===== src/rtl/alu_pkg.sv =====
// Shared arithmetic package.
// Holds the state encoding for the bit-serial adder sequencer. Operand width
// stays a module parameter of each user so this package remains width-agnostic.
package alu_pkg;

  typedef enum logic [1:0] {
    IDLE = 2'd0,
    RUN  = 2'd1,
    DONE = 2'd2
  } bsa_state_t;

endpackage


===== src/rtl/full_adder_one_bit.sv =====
// One-bit full adder.
// Ports:
//   a_i, b_i : addend bits
//   c_i      : carry in
//   s_o      : sum bit
//   c_o      : carry out
module full_adder_one_bit (
  input  logic a_i,
  input  logic b_i,
  input  logic c_i,
  output logic s_o,
  output logic c_o
);

  logic p;

  assign p   = a_i ^ b_i;
  assign s_o = p ^ c_i;
  assign c_o = (a_i & b_i) | (c_i & p);

endmodule


===== src/rtl/bit_serial_adder_ctrl.sv =====
// Bit-serial add/subtract sequencer.
// Time-shares a single full_adder_one_bit to produce a WIDTH-bit sum or
// difference, LSB first, one bit per clock. Operands are captured on an
// accepted start; result and flags are held until the next accepted start.
// Ports:
//   clk       : rising-edge clock
//   reset     : asynchronous active-high reset
//   start     : operation request, only honoured in IDLE
//   sub       : 0 = a+b, 1 = a-b (captured with start)
//   a, b      : operands (captured with start)
//   busy      : high while bits are being processed
//   done      : one-cycle pulse when result/flags are valid
//   result    : sum or difference
//   carry_out : final carry (for subtract, 1 = no borrow)
//   overflow  : two's-complement overflow
//
// state | meaning
// IDLE  | waiting for start; outputs hold last result
// RUN   | one operand bit per cycle through the shared full adder
// DONE  | one-cycle done pulse, then back to IDLE
module bit_serial_adder_ctrl
  import alu_pkg::*;
#(
  parameter int WIDTH = 32
) (
  input  logic             clk,
  input  logic             reset,
  input  logic             start,
  input  logic             sub,
  input  logic [WIDTH-1:0] a,
  input  logic [WIDTH-1:0] b,
  output logic             busy,
  output logic             done,
  output logic [WIDTH-1:0] result,
  output logic             carry_out,
  output logic             overflow
);

  localparam int CW = $clog2(WIDTH);
  localparam logic [CW-1:0] CNT_LAST = CW'(WIDTH - 1);

  bsa_state_t       state_q, state_d;
  logic [WIDTH-1:0] a_q, a_d;
  logic [WIDTH-1:0] b_q, b_d;
  logic [WIDTH-1:0] res_q, res_d;
  logic [CW-1:0]    cnt_q, cnt_d;
  logic             cy_q, cy_d;
  logic             co_q, co_d;
  logic             ov_q, ov_d;

  logic fa_sum;
  logic fa_cy;

  full_adder_one_bit u_fa (
    .a_i (a_q[0]),
    .b_i (b_q[0]),
    .c_i (cy_q),
    .s_o (fa_sum),
    .c_o (fa_cy)
  );

  always_ff @(posedge clk or posedge reset) begin
    if (reset) begin
      state_q <= IDLE;
      a_q     <= '0;
      b_q     <= '0;
      res_q   <= '0;
      cnt_q   <= '0;
      cy_q    <= 1'b0;
      co_q    <= 1'b0;
      ov_q    <= 1'b0;
    end else begin
      state_q <= state_d;
      a_q     <= a_d;
      b_q     <= b_d;
      res_q   <= res_d;
      cnt_q   <= cnt_d;
      cy_q    <= cy_d;
      co_q    <= co_d;
      ov_q    <= ov_d;
    end
  end

  always_comb begin
    state_d = state_q;
    a_d     = a_q;
    b_d     = b_q;
    res_d   = res_q;
    cnt_d   = cnt_q;
    cy_d    = cy_q;
    co_d    = co_q;
    ov_d    = ov_q;

    case (state_q)
      IDLE: begin
        if (start) begin
          state_d = RUN;
          a_d     = a;
          // Subtract is a + ~b + 1: invert B and seed the carry with 1.
          b_d     = b ^ {WIDTH{sub}};
          cy_d    = sub;
          cnt_d   = '0;
        end
      end
      RUN: begin
        res_d = {fa_sum, res_q[WIDTH-1:1]};
        a_d   = {1'b0, a_q[WIDTH-1:1]};
        b_d   = {1'b0, b_q[WIDTH-1:1]};
        cy_d  = fa_cy;
        if (cnt_q == CNT_LAST) begin
          state_d = DONE;
          // Signed overflow: carry into the MSB differs from carry out of it.
          ov_d    = cy_q ^ fa_cy;
          co_d    = fa_cy;
        end else begin
          cnt_d = cnt_q + CW'(1);
        end
      end
      DONE: begin
        state_d = IDLE;
      end
      default: begin
        state_d = IDLE;
      end
    endcase
  end

  assign busy      = (state_q == RUN);
  assign done      = (state_q == DONE);
  assign result    = res_q;
  assign carry_out = co_q;
  assign overflow  = ov_q;

endmodule


===== config.mk =====
export PLATFORM = ihp-sg13g2
export DESIGN_NAME = bit_serial_adder_ctrl
export DESIGN_NICKNAME = d
export VERILOG_FILES = /design/src/rtl/alu_pkg.sv /design/src/rtl/full_adder_one_bit.sv /design/src/rtl/bit_serial_adder_ctrl.sv
export SDC_FILE = /design/constraint.sdc
export NUM_CORES = 1
export LEC_CHECK = 0
export BUFFER_PORTS_ARGS = -buffer_cell sg13g2_buf_2
export CAP_MARGIN = 20
export CORE_MARGIN = 20
export CORE_UTILIZATION = 60
export DETAILED_ROUTE_END_ITERATION = 6
export GPL_ROUTABILITY_DRIVEN = 0
export GPL_TIMING_DRIVEN = 0
export HOLD_SLACK_MARGIN = 0.06
export PLACE_DENSITY = 0.89
export SLEW_MARGIN = 20
export SYNTH_ARGS = -nofsm -noshare
export SYNTH_HDL_FRONTEND = slang
export SYNTH_SLANG_ARGS = --single-unit

===== constraint.sdc =====
create_clock -name clk -period 3.8 [get_ports clk]
set_input_delay 0.76 -clock clk [delete_from_list [all_inputs] [get_ports clk]]
set_output_delay 0.76 -clock clk [all_outputs]
set_load 0.005 [all_outputs]

==> impl_table.tex <==
\begin{tabular}{lr}
\hline
Metric & Value \\
\hline
\multicolumn{2}{l}{\textbf{Status}} \\
Run status & complete, but fails checks \\
Violated checks & fanout limit \\
\multicolumn{2}{l}{\textbf{Synth}} \\
Count leader, synth & sg13g2\_dfrbpq\_1 \\
Net count after synthesis & 509 \\
Synthesized area per cell & 21.2 µm² \\
Largest cells by area after synthesis & sg13g2\_dfrbpq\_1 (55\%), sg13g2\_mux2\_1 (19\%), sg13g2\_xor2\_1 (4.8\%) \\
Post-synthesis instance area & 9370 µm² \\
Number of warnings printed during yosys synthesis & 1 \\
Synth area leader & sg13g2\_dfrbpq\_1 \\
Post-synthesis sequential area ratio & 0.554 \\
Most frequent cells after synthesis & sg13g2\_dfrbpq\_1 (106), sg13g2\_mux2\_1 (97), sg13g2\_o21ai\_1 (37) \\
Main flop type after synthesis & sg13g2\_dfrbpq\_1 \\
Yosys reg bits & 106 \\
Syn Inst Count & 441 \\
Portion of synthesized cell area occupied by the leading cell type & 0.554 \\
Number of distinct library cells after synthesis & 27 \\
\multicolumn{2}{l}{\textbf{Die}} \\
Die Width & 165 µm \\
Floorplan die height & 165 µm \\
Starting Density & 0.623 \\
Total number of tap cells & 0 \\
Site row count & 32 \\
Standard cell core area & 15,000 µm² \\
Die area & 27,200 µm² \\
I/O pin count & 104 \\
\multicolumn{2}{l}{\textbf{Global route}} \\
Number of global-route vias before repair & 3,836 \\
Antenna violations before repair & 0 \\
Maximum number of pins on one net before global-route repair & 17 \\
Wire length of the first global-routing pass & 26.1 mm \\
GRT Resource Usage Total & 0.0852 \\
Global route overflow & 0 \\
\multicolumn{2}{l}{\textbf{Routing}} \\
WL per Instance & 28.0 µm \\
DRC errors left & 0 \\
Post-DR vias/cell & 5.96 \\
Initial DRC count & 182 \\
Via count & 3,649 \\
Length of routed wiring on Metal2 & 9.44 mm \\
Routed WL & 17.1 mm \\
Detail Route Metal3 WL & 7.42 mm \\
Uppermost layer routed & Metal4 \\
Detailed-routing iteration count for the pre-antenna-repair pass & 4 \\
Antenna-violating nets left & 0 \\
DR WL Metal4 & 274 µm \\
\multicolumn{2}{l}{\textbf{STA}} \\
RSZ-0062 raised after global routing & no \\
Share of the clock period used by the worst path & 0.498 \\
Hold Slack & 296 ps \\
Number of max-fanout violations in the final report & 1 \\
Final-layout setup total negative slack & 0 ps \\
Transition time at the pin with the least slew margin & 300 ps \\
Final hold vios & 0 \\
Number of failing setup endpoints in the final timing report & 0 \\
Worst rel slew slack & 0.880 \\
Post-route minimum period & 1890 ps \\
Upper clock frequency limit & 528 MHz \\
Worst clock skew on the final layout & 5.23 ps \\
Fin. max-slew vios & 0 \\
\multicolumn{2}{l}{\textbf{Layout}} \\
Number of inserted diodes & 0 \\
Layout Area Growth over Synthesis & 18.0\% \\
Cell Count, Final, Fillers Out & 612 \\
Fill cell instance count of the final layout & 609 \\
Fraction of layout cells with a size suffix above 1 & 0.243 \\
Layout Cell Area excl Fill & 11,100 µm² \\
Number of nets in the layout & 676 \\
Final core utilization & 0.735 \\
\multicolumn{2}{l}{\textbf{Clocking}} \\
H-Tree Level Count & 4 \\
Resized cells post-CTS & 0 \\
Post-cts hold buffer count & 0 \\
Maximum buffer depth of the clock tree & 2 \\
Clock-pin slew of the registers on the worst-case setup and hold paths & 40 ps \\
Setup fix buffers added after clock tree synthesis & 0 \\
Sinks on the clock net & 106 \\
CTS root buffer & sg13g2\_buf\_4 \\
Number of buffers created by CTS & 17 \\
Insertion delay of the later-clocked pin in the worst-skew pair & 330 ps \\
Clock tree from TritonCTS & built \\
\multicolumn{2}{l}{\textbf{Hold path}} \\
Beginning of the worst hold path & b\_q[4]\$\_DFFE\_PP0P\_ \\
Type of the most critical hold path & flip-flop to flip-flop \\
\multicolumn{2}{l}{\textbf{Place}} \\
Port Buffer Count & 102 \\
Placed Instances & 588 \\
Detail Placement HPWL & 13.1 mm \\
Instance area at placement & 10,600 µm² \\
\multicolumn{2}{l}{\textbf{Power}} \\
Leakage dissipation & 337 nW \\
Pwr per Cell Area & 413 nW/µm² \\
Peak supply drop & 0.00487 V \\
\multicolumn{2}{l}{\textbf{Setup path}} \\
Category of the worst setup path launch point & flip-flop \\
Critical Path Fanout Max & 8 \\
Element type at the critical path end & primary output \\
Critical path data required time & 3040 ps \\
Worst r2r src & state\_q[1]\$\_DFFE\_PP0P\_ \\
Worst setup startpoint & state\_q[1]\$\_DFFE\_PP0P\_ \\
Arrival @ worst endpoint & 1130 ps \\
Critical path class & flip-flop to primary output \\
\multicolumn{2}{l}{\textbf{Flow run}} \\
Max-capacitance violation count & 0 \\
\hline
\end{tabular}
[state kept, by name, summed over array words and instances, names as in the netlist]
name,count
a_q,32
b_q,32
result,32
cnt_q,5
state_q,2
carry_out,1
cy_q,1
overflow,1
[critical path, stage by stage, from the launching register on]
cell and delay (ps):
sg13g2_dfrbpq_1 230, sg13g2_inv_1 120, sg13g2_buf_1 120, sg13g2_buf_1 150, sg13g2_nor2_1 80, sg13g2_buf_2 90
[layout make-up]
| type | instances | area, µm² | area share |
|---|---|---|---|
| flip-flops and latches | 106 | 5190 | 0.470 |
| multi-input cells | 266 | 3570 | 0.323 |
| repair buffers | 148 | 1260 | 0.114 |
| plain buffers | 33 | 406 | 0.0368 |
| clock buffers | 17 | 392 | 0.0355 |
| inverters | 36 | 201 | 0.0182 |
| clock inverters | 6 | 32.7 | 0.00296 |
[kinds of logic (layout without fill, tap and decap cells)]
| logic type | count (synthesis) | in the layout | synth area share |
|---|---|---|---|
| AO/OA/AOI/OAI | 75 | 75 | 0.0806 |
| XOR/XNOR | 34 | 34 | 0.0527 |
| buffers and inverters | 69 | 240 | 0.0649 |
| flip-flops | 106 | 106 | 0.554 |
| multiplexers | 97 | 97 | 0.188 |
| AND/OR/NAND/NOR | 60 | 60 | 0.0595 |
[worst paths after layout]
check | end | slack, ps | cells after the start
max in group asynchronous | b_q[26]$_DFFE_PP0P_ | 2430 | 5
min in group asynchronous | a_q[7]$_DFFE_PP0P_ | 960 | 4
hold / removal | b_q[4]$_DFFE_PP0P_ | 300 | 2
hold reg to reg | b_q[4]$_DFFE_PP0P_ | 300 | 2
setup reg to reg | a_q[12]$_DFFE_PP0P_ | 2280 | 7
setup / recovery | done | 1910 | 5
[cells in the final DEF (no fill, tap or decap), drive strengths merged, types with 3 or more instances in the layout]
cell    synthesis  routed
buf            33     198
a22oi          32      32
inv            36      42
xor2           31      31
nand2           3       3
xnor2           3       3
mux2           97      97
nor2            7       7
nand2b         35      35
dfrbpq        106     106
nor3            5       5
o21ai          37      37
[per-layer routing]
layer   vias up  track usage
Metal2     1654        0.221
Metal4        0     0.000677
Metal5        -            0
Metal1     1943            -
Metal3       52        0.129
[where the power goes]
part	internal [mW]	total [mW]	switching, mW
clock	0.323	0.589	0.267
combinational	0.868	1.50	0.630
sequential	2.26	2.48	0.217
[stage by stage]
stage	power, mW	worst slack (ps)
floorplan	3.51	1010
global placement	3.84	389
detailed placement	3.97	1690
CTS	4.58	1890
global route	4.78	1830
finish	4.57	1910
Power figures use the tool's default switching activity.
